The PDK used here is IHP SG13G2 with a modified .lib file: the timing, capacitance and power values were changed, while the .lef, .gds and wire RC files are unchanged. All results below are for the modified .lib, and differ from what the original PDK gives.

### src/rtl/apb_regfile_ws.sv
// APB completer register file with programmable wait states and PSLVERR on bad or read-only accesses.
// Define APB_REGFILE_PSTRB_EN to add the PSTRB port and byte-masked writes.
module apb_regfile_ws #(
    parameter int                   ADDR_WIDTH  = 8,
    parameter int                   DATA_WIDTH  = 32,
    parameter int                   NUM_REGS    = 8,
    parameter int                   WAIT_STATES = 0,
    parameter logic [NUM_REGS-1:0]  RO_MASK     = '0
) (
    input  logic                    PCLK,
    input  logic                    PRESETn,
    input  logic                    PSEL,
    input  logic                    PENABLE,
    input  logic                    PWRITE,
    input  logic [ADDR_WIDTH-1:0]   PADDR,
    input  logic [DATA_WIDTH-1:0]   PWDATA,
`ifdef APB_REGFILE_PSTRB_EN
    input  logic [DATA_WIDTH/8-1:0] PSTRB,
`endif
    output logic [DATA_WIDTH-1:0]   PRDATA,
    output logic                    PREADY,
    output logic                    PSLVERR
);

    localparam int IW = ADDR_WIDTH - 2;

    localparam logic [0:0] ST_IDLE   = 1'b0;
    localparam logic [0:0] ST_ACCESS = 1'b1;

    logic [0:0]            state_q;
    logic [3:0]            cnt_q;
    logic [DATA_WIDTH-1:0] regs_q [NUM_REGS];

    logic [IW-1:0]         idx;
    logic                  dec_err;
    logic                  ro_hit;
    logic                  complete;
    logic                  wr_en;
    logic [DATA_WIDTH-1:0] sel_data;
    logic [DATA_WIDTH-1:0] wmask;

    assign idx     = PADDR[ADDR_WIDTH-1:2];
    assign dec_err = (PADDR[1:0] != 2'b00) || (32'(idx) >= NUM_REGS);

    // NOTE: every always_comb output gets a default before the loop, so no path can infer a latch.
    always_comb begin
        ro_hit   = 1'b0;
        sel_data = '0;
        for (int i = 0; i < NUM_REGS; i++) begin
            if (idx == IW'(i)) begin
                ro_hit   = RO_MASK[i];
                sel_data = regs_q[i];
            end
        end
    end

`ifdef APB_REGFILE_PSTRB_EN
    always_comb begin
        wmask = '0;
        for (int b = 0; b < DATA_WIDTH/8; b++) begin
            wmask[8*b +: 8] = {8{PSTRB[b]}};
        end
    end
`else
    assign wmask = '1;
`endif

    // Completion is gated by PSEL/PENABLE so an aborted or stalled access never shows PREADY.
    assign complete = (state_q == ST_ACCESS) && PSEL && PENABLE && (cnt_q == 4'd0);
    assign PREADY   = complete;
    assign PSLVERR  = complete && (dec_err || (PWRITE && ro_hit));
    assign PRDATA   = (complete && !PWRITE && !dec_err) ? sel_data : '0;
    assign wr_en    = complete && PWRITE && !dec_err && !ro_hit;

    // NOTE: sequential state uses non-blocking assignments so every flop samples pre-edge values.
    always_ff @(posedge PCLK) begin
        if (!PRESETn) begin
            state_q <= ST_IDLE;
            cnt_q   <= 4'd0;
        end else begin
            case (state_q)
                ST_IDLE: begin
                    if (PSEL && !PENABLE) begin
                        state_q <= ST_ACCESS;
                        cnt_q   <= 4'(WAIT_STATES);
                    end
                end
                default: begin
                    if (!PSEL) begin
                        state_q <= ST_IDLE;
                    end else if (PENABLE) begin
                        if (cnt_q != 4'd0) cnt_q <= cnt_q - 4'd1;
                        else               state_q <= ST_IDLE;
                    end
                end
            endcase
        end
    end

    // NOTE: the register array is built from flops, not a RAM macro, so it can and must be cleared on reset.
    always_ff @(posedge PCLK) begin
        if (!PRESETn) begin
            for (int i = 0; i < NUM_REGS; i++) regs_q[i] <= '0;
        end else if (wr_en) begin
            for (int i = 0; i < NUM_REGS; i++) begin
                if (idx == IW'(i) && !RO_MASK[i]) begin
                    regs_q[i] <= (regs_q[i] & ~wmask) | (PWDATA & wmask);
                end
            end
        end
    end

endmodule

### config.mk
export PLATFORM = ihp-sg13g2
export DESIGN_NAME = apb_regfile_ws
export DESIGN_NICKNAME = d
export VERILOG_FILES = /design/src/rtl/apb_regfile_ws.sv
export SDC_FILE = /design/constraint.sdc
export NUM_CORES = 1
export LEC_CHECK = 0
export BUFFER_PORTS_ARGS = -buffer_cell sg13g2_buf_2
export CAP_MARGIN = 20
export CORE_UTILIZATION = 60
export CTS_BUF_LIST = sg13g2_buf_4 sg13g2_buf_8
export CTS_CLUSTER_DIAMETER = 50
export DETAILED_ROUTE_END_ITERATION = 6
export LIB_FILES = /design/modified/sg13g2_stdcell_typ_1p20V_25C.lib
export PLACE_DENSITY_LB_ADDON = 0.1
export SLEW_MARGIN = 25
export SYNTH_ARGS = -nofsm -noshare
export SYNTH_HDL_FRONTEND = slang
export SYNTH_SLANG_ARGS = --single-unit
### constraint.sdc
create_clock -name PCLK -period 2.2 [get_ports PCLK]
set_input_delay 0.11 -clock PCLK [delete_from_list [all_inputs] [get_ports PCLK]]
set_output_delay 0.11 -clock PCLK [all_outputs]
set_load 0.05 [all_outputs]
### ihp-sg13g2_excerpts/config.mk
# From ihp-sg13g2/config.mk (excerpt)
# A value set with ?= is a default, which the design's own settings replace.
export DONT_USE_CELLS += \
sg13g2_lgcp_1 \
sg13g2_sighold \
sg13g2_slgcp_1 \
sg13g2_dfrbp_2
export CORE_MARGIN ?= 17.5
export PLACE_DENSITY ?= 0.65
export MIN_ROUTING_LAYER    ?= Metal2
export MAX_ROUTING_LAYER    ?= Metal5
### ihp-sg13g2_excerpts/tech.lef
# From ihp-sg13g2/lef/sg13g2_tech.lef (excerpt)
LAYER Metal1
  TYPE ROUTING ;
  DIRECTION HORIZONTAL ;
  PITCH 0.42 ;
  WIDTH 0.16 ;
END Metal1
LAYER Metal2
  TYPE ROUTING ;
  DIRECTION VERTICAL ;
  PITCH 0.48 ;
  WIDTH 0.20 ;
END Metal2
LAYER Metal3
  TYPE ROUTING ;
  DIRECTION HORIZONTAL ;
  PITCH 0.42 ;
  WIDTH 0.20 ;
END Metal3
LAYER Metal4
  TYPE ROUTING ;
  DIRECTION VERTICAL ;
  PITCH 0.48 ;
  WIDTH 0.20 ;
END Metal4
LAYER Metal5
  TYPE ROUTING ;
  DIRECTION HORIZONTAL ;
  PITCH 0.42 ;
  WIDTH 0.20 ;
END Metal5
# From ihp-sg13g2/lef/sg13g2_stdcell.lef (excerpt)
SITE CoreSite
  CLASS CORE ;
  SIZE 0.48 BY 3.78 ;
END CoreSite
### ihp-sg13g2_excerpts/setRC.tcl
# From ihp-sg13g2/setRC.tcl (excerpt)
# kohm/um and pF/um, for estimates until the routed wires are extracted.
set_layer_rc -layer Metal2 -resistance 2.53519E-03 -capacitance 1.69121E-04
set_layer_rc -layer Metal3 -resistance 1.54329E-03 -capacitance 1.82832E-04
set_layer_rc -layer Metal4 -resistance 6.31424E-04 -capacitance 1.66454E-04
set_layer_rc -layer Metal5 -resistance 6.84051E-04 -capacitance 8.57431E-05
set_wire_rc -signal -resistance 2.07259E-03 -capacitance 1.73072E-04
set_wire_rc -clock -resistance 2.48603E-03 -capacitance 1.44812E-04
### ihp-sg13g2_excerpts/modified/cells.lib
/* modified .lib (not the original values) */
/* An excerpt, not the whole library; the values are the modified ones that the flow read. It holds,
   for a selection of cell families, the type with the most instances after synthesis (run 1). It
   also covers part of the worst setup path after layout (run 1). Some of that path's arcs have
   their delay table, with only the index points near the path's slews and loads. Where several
   tables fit an arc's edges, the slowest sets its delay; tables that set no delay on this path are
   left out. The other tables are samples, cut to their first index points. Other cells, attributes
   and tables are omitted. */
/* /design/modified/sg13g2_stdcell_typ_1p20V_25C.lib (modified) */
library (sg13g2_stdcell_typ_1p20V_25C) {
  delay_model : table_lookup;
  capacitive_load_unit (1,pf);
  leakage_power_unit : "1pW";
  time_unit : "1ns";
  voltage_unit : "1V";
  nom_voltage : 1.2;
  power_lut_template (POWER_7x7ds1) {
    variable_1 : input_transition_time;
    variable_2 : total_output_net_capacitance;
  }
  lu_table_template (TIMING_DELAY_7x7ds1) {
    variable_1 : input_net_transition;
    variable_2 : total_output_net_capacitance;
  }
  power_lut_template (passive_POWER_7x1ds1) {
    variable_1 : input_transition_time;
  }
  cell (sg13g2_a21oi_1) {
    area : 9.072;
    cell_leakage_power : 148.82;
    pin (Y) {
      direction : "output";
      function : "!((A1*A2)+B1)";
      timing () {
        related_pin : "B1";
        timing_sense : negative_unate;
        timing_type : combinational;
        when : "(A1 * !A2)";
        cell_rise (TIMING_DELAY_7x7ds1) {
          index_1 ("0.0186, 0.0966");
          index_2 ("0.001, 0.0234, 0.039");
          values ( \
            "0.0438093, 0.176103, 0.265775", \
            "0.0707595, 0.210988, 0.300906" \
          );
        }
      }
    }
    pin (A1) {
      direction : "input";
      capacitance : 0.0030742;
    }
    pin (A2) {
      direction : "input";
      capacitance : 0.00311048;
    }
    pin (B1) {
      direction : "input";
      capacitance : 0.00293586;
    }
  }
  cell (sg13g2_and2_1) {
    area : 9.072;
    cell_leakage_power : 170.636;
    pin (X) {
      direction : "output";
      function : "(A*B)";
      timing () {
        related_pin : "A";
        timing_sense : positive_unate;
        timing_type : combinational;
        cell_rise (TIMING_DELAY_7x7ds1) {
          index_1 ("0.0186, 0.0966, 0.174");
          index_2 ("0.001, 0.0234");
          values ( \
            "0.0669605, 0.136433", \
            "0.0994721, 0.169927", \
            "0.120807, 0.192097" \
          );
        }
      }
      internal_power () {
        related_pin : "B";
        rise_power (POWER_7x7ds1) {
          index_1 ("0.0186, 0.0966, 0.174");
          index_2 ("0.001, 0.0234");
          values ( \
            "0.00977392, 0.0102773", \
            "0.00946556, 0.0099162", \
            "0.00940939, 0.00978503" \
          );
        }
      }
    }
    pin (A) {
      direction : "input";
      capacitance : 0.00241543;
    }
    pin (B) {
      direction : "input";
      capacitance : 0.00240931;
    }
  }
  cell (sg13g2_buf_1) {
    area : 7.2576;
    cell_leakage_power : 130.174;
    pin (X) {
      direction : "output";
      function : "A";
      timing () {
        related_pin : "A";
        timing_sense : positive_unate;
        timing_type : combinational;
        cell_fall (TIMING_DELAY_7x7ds1) {
          index_1 ("0.0186, 0.0966, 0.174");
          index_2 ("0.0234, 0.039, 0.0648");
          values ( \
            "0.105733, 0.139919, 0.196165", \
            "0.139293, 0.173543, 0.229834", \
            "0.160195, 0.194552, 0.250993" \
          );
        }
      }
    }
    pin (A) {
      direction : "input";
      capacitance : 0.00224076;
    }
  }
  cell (sg13g2_dfrbpq_1) {
    area : 48.9888;
    cell_leakage_power : 444.149;
    pin (Q) {
      direction : "output";
      function : "IQ";
      timing () {
        related_pin : "CLK";
        timing_sense : non_unate;
        timing_type : rising_edge;
        cell_fall (TIMING_DELAY_7x7ds1) {
          index_1 ("0.0186, 0.0966");
          index_2 ("0.039, 0.0648, 0.108");
          values ( \
            "0.292477, 0.361031, 0.475744", \
            "0.337924, 0.406441, 0.520973" \
          );
        }
      }
    }
    pin (CLK) {
      direction : "input";
      capacitance : 0.0034898;
      internal_power () {
        rise_power (passive_POWER_7x1ds1) {
          index_1 ("0.0186, 0.0966, 0.174");
          values ( \
            "0.0110468, 0.0106605, 0.0106869" \
          );
        }
      }
    }
    pin (D) {
      direction : "input";
      capacitance : 0.00178872;
    }
    pin (RESET_B) {
      direction : "input";
      capacitance : 0.00640919;
    }
    ff (IQ,IQN) {
      clear : "RESET_B'";
      clocked_on : "CLK";
      next_state : "D";
    }
  }
  cell (sg13g2_inv_1) {
    area : 5.4432;
    cell_leakage_power : 95.1348;
    pin (Y) {
      direction : "output";
      function : "!(A)";
      timing () {
        related_pin : "A";
        timing_sense : negative_unate;
        timing_type : combinational;
        cell_rise (TIMING_DELAY_7x7ds1) {
          index_1 ("0.0186, 0.0966, 0.174");
          index_2 ("0.001, 0.0234, 0.039");
          values ( \
            "0.0257059, 0.106121, 0.160171", \
            "0.0497917, 0.159224, 0.215427", \
            "0.0618241, 0.201288, 0.264046" \
          );
        }
      }
    }
    pin (A) {
      direction : "input";
      capacitance : 0.00321154;
    }
  }
  cell (sg13g2_mux2_1) {
    area : 18.144;
    cell_leakage_power : 275.9;
    pin (X) {
      direction : "output";
      function : "(!S*A0)+(S*A1)";
      timing () {
        related_pin : "A0";
        timing_sense : positive_unate;
        timing_type : combinational;
        cell_rise (TIMING_DELAY_7x7ds1) {
          index_1 ("0.0186, 0.0966");
          index_2 ("0.001, 0.0234");
          values ( \
            "0.080873, 0.153164", \
            "0.117227, 0.189858" \
          );
        }
      }
      internal_power () {
        related_pin : "S";
        rise_power (POWER_7x7ds1) {
          index_1 ("0.0186, 0.0966");
          index_2 ("0.001, 0.0234");
          values ( \
            "0.0117998, 0.0122946", \
            "0.0116811, 0.0121507" \
          );
        }
      }
    }
    pin (A0) {
      direction : "input";
      capacitance : 0.00291958;
    }
    pin (A1) {
      direction : "input";
      capacitance : 0.00302884;
    }
    pin (S) {
      direction : "input";
      capacitance : 0.00530283;
    }
  }
  cell (sg13g2_nand3b_1) {
    area : 12.7008;
    cell_leakage_power : 130.488;
    pin (Y) {
      direction : "output";
      function : "!(!A_N*B*C)";
    }
    pin (A_N) {
      direction : "input";
      capacitance : 0.00211143;
    }
    pin (B) {
      direction : "input";
      capacitance : 0.00282444;
    }
    pin (C) {
      direction : "input";
      capacitance : 0.00284035;
    }
  }
  cell (sg13g2_nand4_1) {
    area : 10.8864;
    pin (Y) {
      direction : "output";
      function : "!(A*B*C*D)";
      timing () {
        related_pin : "D";
        timing_sense : negative_unate;
        timing_type : combinational;
        cell_fall (TIMING_DELAY_7x7ds1) {
          index_1 ("0.0966, 0.174, 0.3294");
          index_2 ("0.001, 0.0234");
          values ( \
            "0.117498, 0.313184", \
            "0.13662, 0.338511", \
            "0.164689, 0.382336" \
          );
        }
      }
    }
    pin (A) {
      direction : "input";
      capacitance : 0.00272748;
    }
    pin (B) {
      direction : "input";
      capacitance : 0.00285982;
    }
    pin (C) {
      direction : "input";
      capacitance : 0.00287762;
    }
    pin (D) {
      direction : "input";
      capacitance : 0.00284937;
    }
  }
  cell (sg13g2_nor4_1) {
    area : 10.8864;
    cell_leakage_power : 74.8213;
    pin (Y) {
      direction : "output";
      function : "!(A+B+C+D)";
    }
    pin (A) {
      direction : "input";
      capacitance : 0.00388277;
    }
    pin (B) {
      direction : "input";
      capacitance : 0.0039039;
    }
    pin (C) {
      direction : "input";
      capacitance : 0.00386403;
    }
    pin (D) {
      direction : "input";
      capacitance : 0.00368237;
    }
  }
  cell (sg13g2_nor4_2) {
    area : 21.7728;
    pin (Y) {
      direction : "output";
      function : "!(A+B+C+D)";
      timing () {
        related_pin : "C";
        timing_sense : negative_unate;
        timing_type : combinational;
        cell_rise (TIMING_DELAY_7x7ds1) {
          index_1 ("0.0966, 0.174");
          index_2 ("0.001, 0.0468");
          values ( \
            "0.095587, 0.325882", \
            "0.108796, 0.346041" \
          );
        }
      }
    }
    pin (A) {
      direction : "input";
      capacitance : 0.00748654;
    }
    pin (B) {
      direction : "input";
      capacitance : 0.00743231;
    }
    pin (C) {
      direction : "input";
      capacitance : 0.00737368;
    }
    pin (D) {
      direction : "input";
      capacitance : 0.00719416;
    }
  }
  cell (sg13g2_o21ai_1) {
    area : 9.072;
    cell_leakage_power : 94.98;
    pin (Y) {
      direction : "output";
      function : "!((A1+A2)*B1)";
      timing () {
        related_pin : "A1";
        timing_sense : negative_unate;
        timing_type : combinational;
        cell_rise (TIMING_DELAY_7x7ds1) {
          index_1 ("0.0186, 0.0966");
          index_2 ("0.001, 0.0234, 0.039");
          values ( \
            "0.0561469, 0.187847, 0.278027", \
            "0.0800926, 0.215067, 0.305484" \
          );
        }
      }
    }
    pin (A1) {
      direction : "input";
      capacitance : 0.00380985;
    }
    pin (A2) {
      direction : "input";
      capacitance : 0.00377488;
    }
    pin (B1) {
      direction : "input";
      capacitance : 0.00362688;
    }
  }
  cell (sg13g2_or2_1) {
    area : 9.072;
    cell_leakage_power : 94.2139;
    pin (X) {
      direction : "output";
      function : "(A+B)";
    }
    pin (A) {
      direction : "input";
      capacitance : 0.00244406;
    }
    pin (B) {
      direction : "input";
      capacitance : 0.00227415;
    }
  }
  cell (sg13g2_or3_1) {
    area : 12.7008;
    pin (X) {
      direction : "output";
      function : "(A+B+C)";
      timing () {
        related_pin : "B";
        timing_sense : positive_unate;
        timing_type : combinational;
        cell_fall (TIMING_DELAY_7x7ds1) {
          index_1 ("0.0966, 0.174, 0.3294");
          index_2 ("0.039, 0.0648");
          values ( \
            "0.237401, 0.289438", \
            "0.257404, 0.309726", \
            "0.288915, 0.341708" \
          );
        }
      }
    }
    pin (A) {
      direction : "input";
      capacitance : 0.00256829;
    }
    pin (B) {
      direction : "input";
      capacitance : 0.00250235;
    }
    pin (C) {
      direction : "input";
      capacitance : 0.00237905;
    }
  }
  cell (sg13g2_tiehi) {
    area : 7.2576;
    cell_leakage_power : 78.9699;
    pin (L_HI) {
      direction : "output";
      function : "1";
    }
  }
}
(results with the modified .lib)
* Yosys cells after proc, flatten, opt, wreduce, memory -nomap -nowiden
Memory sizes are Yosys's and may differ from the RTL's. Cells that the tools add are included.
Word-level totals: register bits after elaboration 5, RAM bits 256, bits of input ports 45, output and inout port bits 34, logic and storage cells 102, memories 1
Memory list:
- regs_q | words 8, bits a word 32, read ports 8, clocked after Yosys merged registers in 0, write ports 8, line 32 | logic [DATA_WIDTH-1:0] regs_q [NUM_REGS];
Cells by class: $add $sub $neg 1, order comparisons 1, eq/ne operators 10, muxes and demuxes 60, bitwise gates (word level) 8, reduce and logical (&&, ||, !) cells 19
Operator list (count):
- 32-bit two-way mux | 17
- 1-bit two-way mux | 38
- 6-bit by 3-bit equality test with 1-bit output, second input constant | 4
- 4-bit two-way mux | 5
- 6-bit by 2-bit equality test with 1-bit output, second input constant | 2
- 1-bit logical AND | 9
- 1-bit bitwise OR | 8
- 6-bit by 1-bit equality test with 1-bit output, second input constant | 1
- 6-bit by 4-bit >= comparator with 1-bit output, second input constant | 1
- 6-bit zero test | 1
- 4-bit zero test | 1
- 2-bit inequality test, second input constant | 2
- 4-bit AND reduction | 1
- 2-bit nonzero test | 2
- 4-bit nonzero test | 1
- 4-bit by 1-bit subtractor with 4-bit output, second input constant | 1
- 1-bit zero test | 3
- 2-bit by 1-bit inequality test with 1-bit output, second input constant | 1
- 1-bit logical OR | 1

* Logic depth before layout (Yosys ltp)
Gate-level depths: netlist (run 1).
depth in word-level cells 10, mapped depth 8, gate-level depth less buffers 4

* Worst setup path after synthesis (run 1)
Ideal clock, no wire load.
path type register to output, start register cnt_q[1], end output PRDATA[0], arrival 1.326 ns, data required time 2.090 ns, setup slack 0.764 ns, stages on the path, launching flop included 7, buffers on the path 2, cells stage by stage dfrbpq_1 -> buf_8 -> nor4_2 -> nand4_1 -> or3_1 -> buf_8 -> a21oi_1
On the way: longest elaborated chain between the ends 5
RTL lines:
- start, declared | line 31 | logic [3:0] cnt_q;
- start signal, assigned | line 85 | cnt_q <= 4'(WAIT_STATES);
- start signal, assigned | line 92 | if (cnt_q != 4'd0) cnt_q <= cnt_q - 4'd1;
- 4-bit zero test | line 69 | assign complete = (state_q == ST_ACCESS) && PSEL && PENABLE && (cnt_q == 4'd0);
- 1-bit logical AND | line 69
- 1-bit logical AND (2 in series) | line 72 | assign PRDATA = (complete && !PWRITE && !dec_err) ? sel_data : '0;
- 32-bit two-way mux | line 72
- end, declared | line 20 | output logic [DATA_WIDTH-1:0] PRDATA,
No other way between the ends.

* Worst setup path in the final report (run 1)
start register cnt_q[0], end output PRDATA[0]
The elaborated chain is that of the path after synthesis.

* Cells and area after synthesis (run 1), for the excerpt's cell types
Cells by type:
- dfrbpq_1 | count 261, total area 12786.1 sq um
- mux2_1 | count 256, total area 4644.9 sq um
- and2_1 | count 223, total area 2023.1 sq um
- buf_1 | count 122, total area 885.4 sq um
- nor4_1 | count 103, total area 1121.3 sq um
- inv_1 | count 70, total area 381.0 sq um
- nand3b_1 | count 41, total area 520.7 sq um
- a21oi_1 | count 37, total area 335.7 sq um
- o21ai_1 | count 7, total area 63.5 sq um
- or2_1 | count 6, total area 54.4 sq um
- nand4_1 | count 5, total area 54.4 sq um
- nor4_2 | count 2, total area 43.5 sq um
- or3_1 | count 1, total area 12.7 sq um
- tiehi | count 1, total area 7.3 sq um
- other types (16) | count 300, total area 4084.2 sq um
- all cells | count 1435, total area 27018.2 sq um

* Slew, load and delay along the final worst setup path (run 1)
Loads are pin plus wire capacitance. Wire resistance can move a delay away from a plain table lookup.
Start of the path: path type register to output, clock arrival at the launching flip-flop 0.2835 ns
Arc by arc:
- dfrbpq_1 | timing arc CLK to Q, edges rise to fall, input wire delay 0.0000 ns, input transition 0.0322 ns, output load 0.0424 pF, arc delay 0.3092 ns
- nor4_2 | timing arc C to Y, edges fall to rise, input wire delay 0.0004 ns, input transition 0.1616 ns, output load 0.0129 pF, arc delay 0.1680 ns
- nand4_1 | timing arc D to Y, edges rise to fall, input wire delay 0.0002 ns, input transition 0.1444 ns, output load 0.0111 pF, arc delay 0.2189 ns
- or3_1 | timing arc B to X, edges fall to fall, input wire delay 0.0001 ns, input transition 0.1776 ns, output load 0.0554 pF, arc delay 0.2906 ns
- buf_1 | timing arc A to X, edges fall to fall, input wire delay 0.0006 ns, input transition 0.1635 ns, output load 0.0340 pF, arc delay 0.1800 ns
- buf_4 | timing arc A to X, edges fall to fall, input wire delay 0.0012 ns, input transition 0.1096 ns, output load 0.0721 pF, arc delay 0.1495 ns
- a21oi_1 | timing arc B1 to Y, edges fall to rise, input wire delay 0.0029 ns, input transition 0.0699 ns, output load 0.0044 pF, arc delay 0.0824 ns
- buf_2 | timing arc A to X, edges rise to rise, input wire delay 0.0000 ns, input transition 0.0688 ns, output load 0.0552 pF, arc delay 0.1589 ns
End of the path: arrival 1.8477 ns, data required time 2.0900 ns, setup slack 0.2423 ns

(results with the modified .lib)
==> results.yml, run 1 <==
power_and_ir_drop:
  ir_worst_vdd_mv: 7.04
  leakagePower_uw: 1.26
  pwr-share-seq: 0.611
  switching_power_uw: 1870
  p_clk_frac: 0.352
  powerDensity_nw_per_um2: 343
  internal_power_uw: 8620
  comb_power_share: 0.037
  swShare: 0.178
yosys:
  yosys_warnings: 1
  synth_top_area_cell: "dfrbpq_1"
  synth-seq-cells: 261
  seq_area_frac_synth: 0.473
  netlist_instances: 1435
  syn_area_um2: 27000
  syn_avg_cell_area_um2: 18.8
  yosys-top-cells-area: "dfrbpq_1, mux2_1, and2_1"
  synth_top_area_frac: 0.473
  synth_cell_types: 30
clock_network:
  clk_path_buf_depth: 3
  root_buffer: "buf_8"
  clk_pin_slew_ps: 30
  ctsResizeCount: 0
  ctsHoldBuffers: 0
  cts_tree: "done"
  numCtsBuffers: 51
  cts_sinks: 261
  cts_setup_buffers: 0
  clkLatencyLatePin_ps: 290
  h-tree-depth: 3
drt:
  metal4_length_um: 1910
  drt-metal2-wl_um: 26700
  drc_errors: 0
  wl_um: 53300
  vias: 11200
  dr.pass1.iters: 4
  wl_metal3_um: 24600
  wl_per_cell_um: 28.3
  drt_iter0_drc: 746
  ant_nets: 0
  viasPerCell: 5.95
timing:
  final-hold-violation-count: 0
  setup_viol: 0
  maxSlewViolCount: 0
  tightest_slew_ps: 524
  post-route-period-util: 0.890
  tns_ps: 0
  finalClockSkew_ps: 3.72
  layout_min_cycle_time_ps: 1960
  max_freq_ghz: 0.511
  drv_fanout: 0
  rsz0062_at_grt: "false"
  slew_headroom: 0.791
setup_path:
  critPathKind: "reg -> out"
  crit_arrival_ps: 1850
  setup.worst_path.start_class: "flip-flop"
  crit_path_start: "cnt_q[0]"
  rr_startpoint: "cnt_q[0]"
  reg2regPathDepth: 7
  cp-end-kind: "output pin"
  worstPathMaxFanout: 8
  crit_required_ps: 2090
final_layout:
  num_antenna_cells: 0
  syn2layout_area_growth_pct: 13.2
  seq_area_um2: 12800
  stdcell_count: 1882
  multi_input_area_um2: 11600
  fin_util: 0.695
  finalNetCount: 1898
  nFillCells: 2076
  final_layout_size_suffix_gt1_frac: 0.120
placement:
  place.gp.congestion: 0.474
  io_buffers: 78
  dp_hpwl_um: 40300
  dp.cells: 1798
floorplanning:
  start_util: 0.614
  coreArea_um2: 44000
  die_x_um: 247
  n_tap_cell: 0
  io_pins: 79
  die_area_um2: 61100
  rows: 55
  fp.dieH_um: 247
grt:
  antenna_found_initial: 0
  grt_pass1_vias: 11400
  overflow: 0
  gr-usage-metal4: 0.00228
  grt_use_metal3: 0.189
  busiest_layer: "Metal2"
  grt_first_pass_wirelength_um: 81300
  grtUsagemetal2: 0.274
  grt_max_degree: 9
  grt_usage: 0.114
run:
  max_cap_viol_count: 0
worst_hold_path:
  holdPathStages: 2
  hold_class: "in -> reg"
  hp-start: "PSEL"
run_status:
  status: "finished, final reports clean"
==> cell usage after synthesis <==
library cell	instances
dfrbpq_1	261
mux2_1	256
and2_1	223
buf_1	122
nor4_1	103
inv_1	70
nor2_1	70
and3_1	68
nand3b_1	41
a21oi_1	37
a221oi_1	31
a21oi_2	30
nand3_1	22
buf_8	20
buf_16	15
buf_4	8
buf_2	7
nor3_1	7
o21ai_1	7
nor2b_1	6
or2_1	6
nand2_1	5
nand4_1	5
nand2b_1	4
nor3_2	4
nor4_2	2
or4_1	2
nand2_2	1
or3_1	1
tiehi	1
==> power groups by stage <==
| stage | clock network, µW | registers [µW] | logic (µW) |
|---|---|---|---|
| 3_5_place_dp | 0 | 6480 | 377 |
| 2_1_floorplan | 0 | 6480 | 253 |
| 5_1_grt | 3890 | 6410 | 429 |
| 4_1_cts | 3700 | 6410 | 378 |
| 6_report | 3690 | 6410 | 388 |
| 3_3_place_gp | 0 | 6480 | 372 |
==> worst paths after layout <==
check | to | slack, ps
worst min-delay path | cnt_q[3] | 30
worst max-delay path | PRDATA[0] | 240
worst max register to register | regs_q[0][18] | 250
worst min register to register | cnt_q[3] | 370
==> placed cells by master (no fill, tap or decap), types with 8 or more instances in the layout <==
master    Yosys  routed
inv_1        70      70
buf_1       122     170
nand3_1      22      22
a21oi_1      37      37
and2_1      223     223
and3_1       68      68
tiehi         1     261
nor2_1       70      70
a21oi_2      30      30
nor4_1      103     103
inv_4         0       8
a221oi_1     31      31
buf_4         8      12
dfrbpq_1    261     261
mux2_1      256     256
nand3b_1     41      41
buf_2         7      99
inv_2         0       8
buf_8        20      59
==> kinds of logic after synthesis <==
logic type	Yosys count	share of synthesized area
compound gates	105	0.0475
buf+inv	242	0.0962
flops	261	0.473
mux	256	0.172
other cells	1	0.000269
simple gates	570	0.211
==> sequential cells by signal, indices dropped and copies added (netlist names) <==
signal and flops:
state_q 1, cnt_q 4, regs_q 256
==> critical path, cell delays in order, from the launching register on <==
cell      delay, ps
dfrbpq_1        310
nor4_2          170
nand4_1         220
or3_1           290
buf_1           180
buf_4           150
a21oi_1          80
buf_2           160
==> metrics by stage <==
step	hold slack [ps]	instance area (µm²)	worst slack (ps)	power (µW)
2_1_floorplan	282	28900	764	6740
3_3_place_gp	329	28900	256	6850
3_5_place_dp	326	28900	260	6860
4_1_cts	11.3	30600	19.0	10500
5_1_grt	17.7	30600	84.0	10700
6_report	33.7	30600	242	10500
==> final cells by class <==
class / count / share of cell area
clock buffer: 63 / 0.0468
sequential: 261 / 0.418
tie: 261 / 0.0619
clock inverter: 19 / 0.00653
inverter: 70 / 0.0125
timing repair buffer: 277 / 0.0741
multi-input combinational: 931 / 0.380
==> per-layer routing <==
metal	share of wire	up-vias
Metal5	0.00084	-
Metal4	0.036	6
Metal3	0.46	320
Metal2	0.50	5102
Metal1	-	5769
Note: power is estimated with default switching activity, not from simulation.
==> run 2, diff against run 1 <==
--- a/config.mk
+++ b/config.mk
@@ -12,7 +12,8 @@
 export CTS_CLUSTER_DIAMETER = 50
 export DETAILED_ROUTE_END_ITERATION = 6
 export LIB_FILES = /design/modified/sg13g2_stdcell_typ_1p20V_25C.lib
-export PLACE_DENSITY_LB_ADDON = 0.1
+export PLACE_DENSITY = 0.93
+export SKIP_LAST_GASP = 1
 export SLEW_MARGIN = 25
 export SYNTH_ARGS = -nofsm -noshare
 export SYNTH_HDL_FRONTEND = slang
(results with the modified .lib)
==> results.yml, run 2 (synthesis gave the netlist of run 1 again) <==
timing:
  post-route-period-util: 0.924
  finalClockSkew_ps: 8.67
  maxSlewViolCount: 0
  max_freq_ghz: 0.492
  tns_ps: 0
  rsz0062_at_grt: "false"
  fin_hold_ws_ps: 46.2
  slew_headroom: 0.823
  setup_viol: 0
  drv_fanout: 0
  layout_min_cycle_time_ps: 2030
  tightest_slew_ps: 445
  final-hold-violation-count: 0
setup_path:
  reg2regPathDepth: 8
  cp_common_cell: "buf_1"
  crit_path_start: "cnt_q[0]"
  rr_startpoint: "cnt_q[0]"
  endpoint: "regs_q[1][116]"
  cp-end-kind: "flip-flop"
  crit_chain: "nor4_2 -> buf_2 -> buf_1 -> nand2_1 -> nor4_1 -> buf_1 -> buf_1 -> mux2_1"
  worstPathMaxFanout: 8
  reg2reg_slack_ps: 170
  crit_arrival_ps: 2170
  critPathKind: "reg -> reg"
  r2r_end: "regs_q[1][116]"
  setup.worst_path.start_class: "flip-flop"
  crit_required_ps: 2330
  cpMaxStageDelayCell: "buf_1"
  cpPeakStageDelay_ps: 340
clock_network:
  clk_pin_slew_ps: 40
  cts_sinks: 261
  root_buffer: "buf_8"
  clk_path_buf_depth: 3
  clkLatencyLatePin_ps: 280
  cts_tree: "done"
  numCtsBuffers: 46
  h-tree-depth: 3
power_and_ir_drop:
  leakagePower_uw: 1.32
  comb_power_share: 0.040
  powerDensity_nw_per_um2: 332
  pwr-share-seq: 0.638
  switching_power_uw: 1740
  internal_power_uw: 8300
  p_clk_frac: 0.322
  ir_worst_vdd_mv: 4.34
  swShare: 0.174
placement:
  dp_hpwl_um: 42000
  io_buffers: 78
  place.gp.congestion: 0.494
  postPlaceCellArea_um2: 28900
drt:
  drc_errors: 0
  viasPerCell: 6.32
  dr.pass1.iters: 5
  drt-metal2-wl_um: 27100
  vias: 11800
  wl_um: 55900
  wl_metal3_um: 24400
  ant_nets: 0
  drt_iter0_drc: 932
  wl_per_cell_um: 30.0
  metal4_length_um: 4390
final_layout:
  largest_register: "regs_q"
  num_antenna_cells: 0
  design_area_um2: 30200
  top_regs: "regs_q: 256 flops, cnt_q: 4 flops, state_q: 1 flops"
  syn2layout_area_growth_pct: 11.9
  fin_util: 0.687
  finalNetCount: 1889
  final_layout_size_suffix_gt1_frac: 0.112
  largest_register_ffs: 256
  mostFrequentLayoutCells: "dfrbpq_1, tiehi, mux2_1"
  nFillCells: 1918
worst_hold_path:
  hold_class: "in -> reg"
floorplanning:
  start_util: 0.614
  rows: 55
  die_x_um: 247
  die_area_um2: 61100
  io_pins: 79
  fp.dieH_um: 247
  n_tap_cell: 0
  coreArea_um2: 44000
run:
  max_cap_viol_count: 0
grt:
  overflow: 0
  antenna_found_initial: 0
  grt_first_pass_wirelength_um: 85600
  grt_max_degree: 9
  grt_pass1_vias: 11800
  grt_usage: 0.120
run_status:
  status: "finished, final reports clean"
## run 2: cell types whose count changed in the layout (fill, tap and decap cells not counted), sizes merged
cell  delta
inv      -7
buf     -12
## run 2: worst min path at each step
stage	start	endpoint	slack [ps]	cells after the start
floorplan	PSEL	cnt_q[3]	280	2
global placement	PSEL	cnt_q[3]	320	2
detailed placement	PSEL	cnt_q[3]	330	2
CTS	PSEL	cnt_q[3]	20	2
global route	PSEL	cnt_q[3]	30	2
finish	PSEL	cnt_q[3]	50	2
## run 2: layer usage
| metal | vias up | GRT usage | part of all wire |
|---|---|---|---|
| Metal1 | 5743 | - | - |
| Metal2 | 5356 | 0.296 | 0.48 |
| Metal3 | 663 | 0.185 | 0.44 |
| Metal4 | 6 | 0.00947 | 0.078 |
| Metal5 | - | 0 | 0.00025 |
## run 2: worst max-delay path: cells and delay by family (launching register included)
kind | cells | cell delay (ps)
muxes | 1 | 260
DFF | 1 | 320
buffers and inverters | 4 | 860
and+or+nand+nor | 3 | 450
## run 2: area by class of cell
type                       instances  area, µm²  area share
timing repair buffer             273       2210      0.0730
sequential                       261      12800       0.423
inverter                          70        381      0.0126
clock inverter                    12        105     0.00348
multi-input combinational        931      11600       0.384
clock buffer                      55       1240      0.0411
tie                              261       1890      0.0626
## run 2: what timing repair did
item,in CTS,in global routing
resized for setup,0,0
hold buffers,0,0
setup buffers,0,4
endpoints found under the setup margin,0,19
## run 2: power groups by stage
| stage | registers [µW] | logic [µW] | clock network, µW |
|---|---|---|---|
| floorplan | 6480 | 253 | 0 |
| global placement | 6480 | 365 | 0 |
| detailed placement | 6480 | 374 | 0 |
| CTS | 6410 | 377 | 3230 |
| global route | 6410 | 430 | 3420 |
| finish | 6410 | 397 | 3240 |
## run 2: stage by stage
stage	instances	power, µW	setup slack, ps
floorplan	1695	6740	764
global placement	1792	6850	240
detailed placement	1792	6860	182
CTS	1859	10000	38.6
global route	1863	10300	31.5
finish	1863	10000	168
==> run 3, diff against run 2 <==
--- a/config.mk
+++ b/config.mk
@@ -7,12 +7,15 @@
 export LEC_CHECK = 0
 export BUFFER_PORTS_ARGS = -buffer_cell sg13g2_buf_2
 export CAP_MARGIN = 20
-export CORE_UTILIZATION = 60
+export CELL_PAD_IN_SITES_DETAIL_PLACEMENT = 0
+export CELL_PAD_IN_SITES_GLOBAL_PLACEMENT = 2
+export CORE_UTILIZATION = 48
 export CTS_BUF_LIST = sg13g2_buf_4 sg13g2_buf_8
 export CTS_CLUSTER_DIAMETER = 50
 export DETAILED_ROUTE_END_ITERATION = 6
+export GPL_TIMING_DRIVEN = 1
 export LIB_FILES = /design/modified/sg13g2_stdcell_typ_1p20V_25C.lib
-export PLACE_DENSITY = 0.93
+export PLACE_DENSITY = 0.95
 export SKIP_LAST_GASP = 1
 export SLEW_MARGIN = 25
 export SYNTH_ARGS = -nofsm -noshare
(results with the modified .lib)
==> results.yml, run 3 (synthesis gave the netlist of run 1 again) <==
timing:
  post-route-period-util: 0.925
  max_freq_ghz: 0.491
  final-hold-violation-count: 0
  tns_ps: 0
  maxSlewViolCount: 0
  tightest_slew_ps: 706
  finalClockSkew_ps: 12.3
  slew_headroom: 0.718
  layout_min_cycle_time_ps: 2030
  setup_viol: 0
  drv_fanout: 0
drt:
  viasPerCell: 5.89
  wl_per_cell_um: 29.7
  drc_errors: 0
  ant_nets: 0
  drt_iter0_drc: 621
  wl_um: 55900
  vias: 11100
  dr.pass1.iters: 5
floorplanning:
  rows: 62
  io_pins: 79
  die_x_um: 272
  die_area_um2: 74100
  start_util: 0.487
  n_tap_cell: 0
  fp.dieH_um: 272
  coreArea_um2: 55500
placement:
  io_buffers: 78
  place.gp.congestion: 0.469
  dp_hpwl_um: 42100
final_layout:
  syn2layout_area_growth_pct: 13.2
  num_antenna_cells: 0
  largest_register_ffs: 256
  nFillCells: 3056
  multi_input_area_um2: 11600
  fin_util: 0.552
  finalNetCount: 1895
  top_regs: "regs_q: 256 flops, cnt_q: 4 flops, state_q: 1 flops"
  seq_area_um2: 12800
  largest_register: "regs_q"
  final_layout_size_suffix_gt1_frac: 0.126
  mostFrequentLayoutCells: "dfrbpq_1, tiehi, mux2_1"
worst_hold_path:
  holdPathStages: 2
  hold_class: "in -> reg"
  hold_end: "state_q"
  hp-start: "PSEL"
power_and_ir_drop:
  internal_power_uw: 8690
  leakagePower_uw: 2.20
  p_clk_frac: 0.357
  swShare: 0.179
  comb_power_share: 0.037
  powerDensity_nw_per_um2: 346
  ir_worst_vdd_mv: 4.69
  pwr-share-seq: 0.606
  switching_power_uw: 1900
setup_path:
  reg2regPathDepth: 7
  critPathKind: "reg -> out"
  crit_chain: "nor4_2 -> nand4_1 -> or3_1 -> buf_4 -> buf_4 -> a21oi_2 -> buf_2"
  worstPathMaxFanout: 8
  cp-end-kind: "output pin"
  crit_required_ps: 2090
  crit_arrival_ps: 1920
  reg2reg_slack_ps: 240
  cpPeakStageDelay_ps: 310
  cpLargestDelayFamily: "simple AND/OR/NAND/NOR gates"
  cp_num_buf_inv: 3
  setup.worst_path.start_class: "flip-flop"
  r2r_end: "regs_q[0][16]"
  rr_startpoint: "cnt_q[0]"
  cpMaxStageDelayCell: "dfrbpq_1"
  cp_common_cell: "buf_4"
grt:
  grt_usage: 0.0992
  grt_max_degree: 9
  antenna_found_initial: 0
  grt_pass1_vias: 11700
  grt_first_pass_wirelength_um: 85100
  overflow: 0
clock_network:
  cts_tree: "done"
  ctsHoldBuffers: 0
  numCtsBuffers: 55
  clk_pin_slew_ps: 30
  h-tree-depth: 3
  clk_path_buf_depth: 3
  clkLatencyLatePin_ps: 290
  ctsResizeCount: 0
  root_buffer: "buf_8"
  cts_setup_buffers: 0
  cts_sinks: 261
run:
  max_cap_viol_count: 0
run_status:
  status: "finished, final reports clean"
## run 3: cell count changes in the layout (fill, tap and decap cells not counted)
cell	change
buf_1	-8
buf_2	+3
buf_4	+6
buf_8	+8
inv_2	+3
inv_4	+8
## run 3: cell type report
cell class	count	share of cell area
Clock buffer	67	0.0487
Clock inverter	23	0.00700
Inverter	70	0.0125
Multi-Input combinational cell	931	0.380
Sequential cell	261	0.418
Tie cell	261	0.0619
Timing Repair Buffer	270	0.0721
## run 3: layer usage
layer   routed length (µm)  vias to the layer above  share of wire  global-route usage
Metal5                  33                        -        0.00059                   0
Metal4                1510                        4          0.027             0.00139
Metal3               26400                      230           0.47               0.169
Metal2               27900                     5084           0.50               0.231
Metal1                   -                     5770              -                   -
## run 3: worst max path at each step
stage,from,to,slack (ps),cells past startpoint
floorplan,cnt_q[1],PRDATA[0],760,6
global placement,cnt_q[0],regs_q[0][23],300,6
detailed placement,cnt_q[1],regs_q[0][23],260,6
CTS,cnt_q[1],PRDATA[29],9,7
global route,cnt_q[0],PRDATA[29],-6,7
finish,cnt_q[0],PRDATA[21],170,7
## run 3: power by group through the flow
stage / Sequential [µW] / Clock [µW] / Combinational [µW]
6_report: 6420 / 3780 / 390
5_1_grt: 6410 / 3990 / 430
4_1_cts: 6420 / 3790 / 380
3_5_place_dp: 6480 / 0 / 379
3_3_place_gp: 6480 / 0 / 377
2_1_floorplan: 6480 / 0 / 253
## run 3: metrics by stage
stage	setup WS [ps]	hold slack (ps)	instance area [µm²]	power (µW)	instances
floorplan	764	282	28900	6740	1695
global placement	302	320	28900	6860	1790
detailed placement	264	331	28900	6860	1790
CTS	9.46	14.7	30600	10600	1880
global route	-6.05	24.1	30600	10800	1883
finish	165	45.3	30600	10600	1883
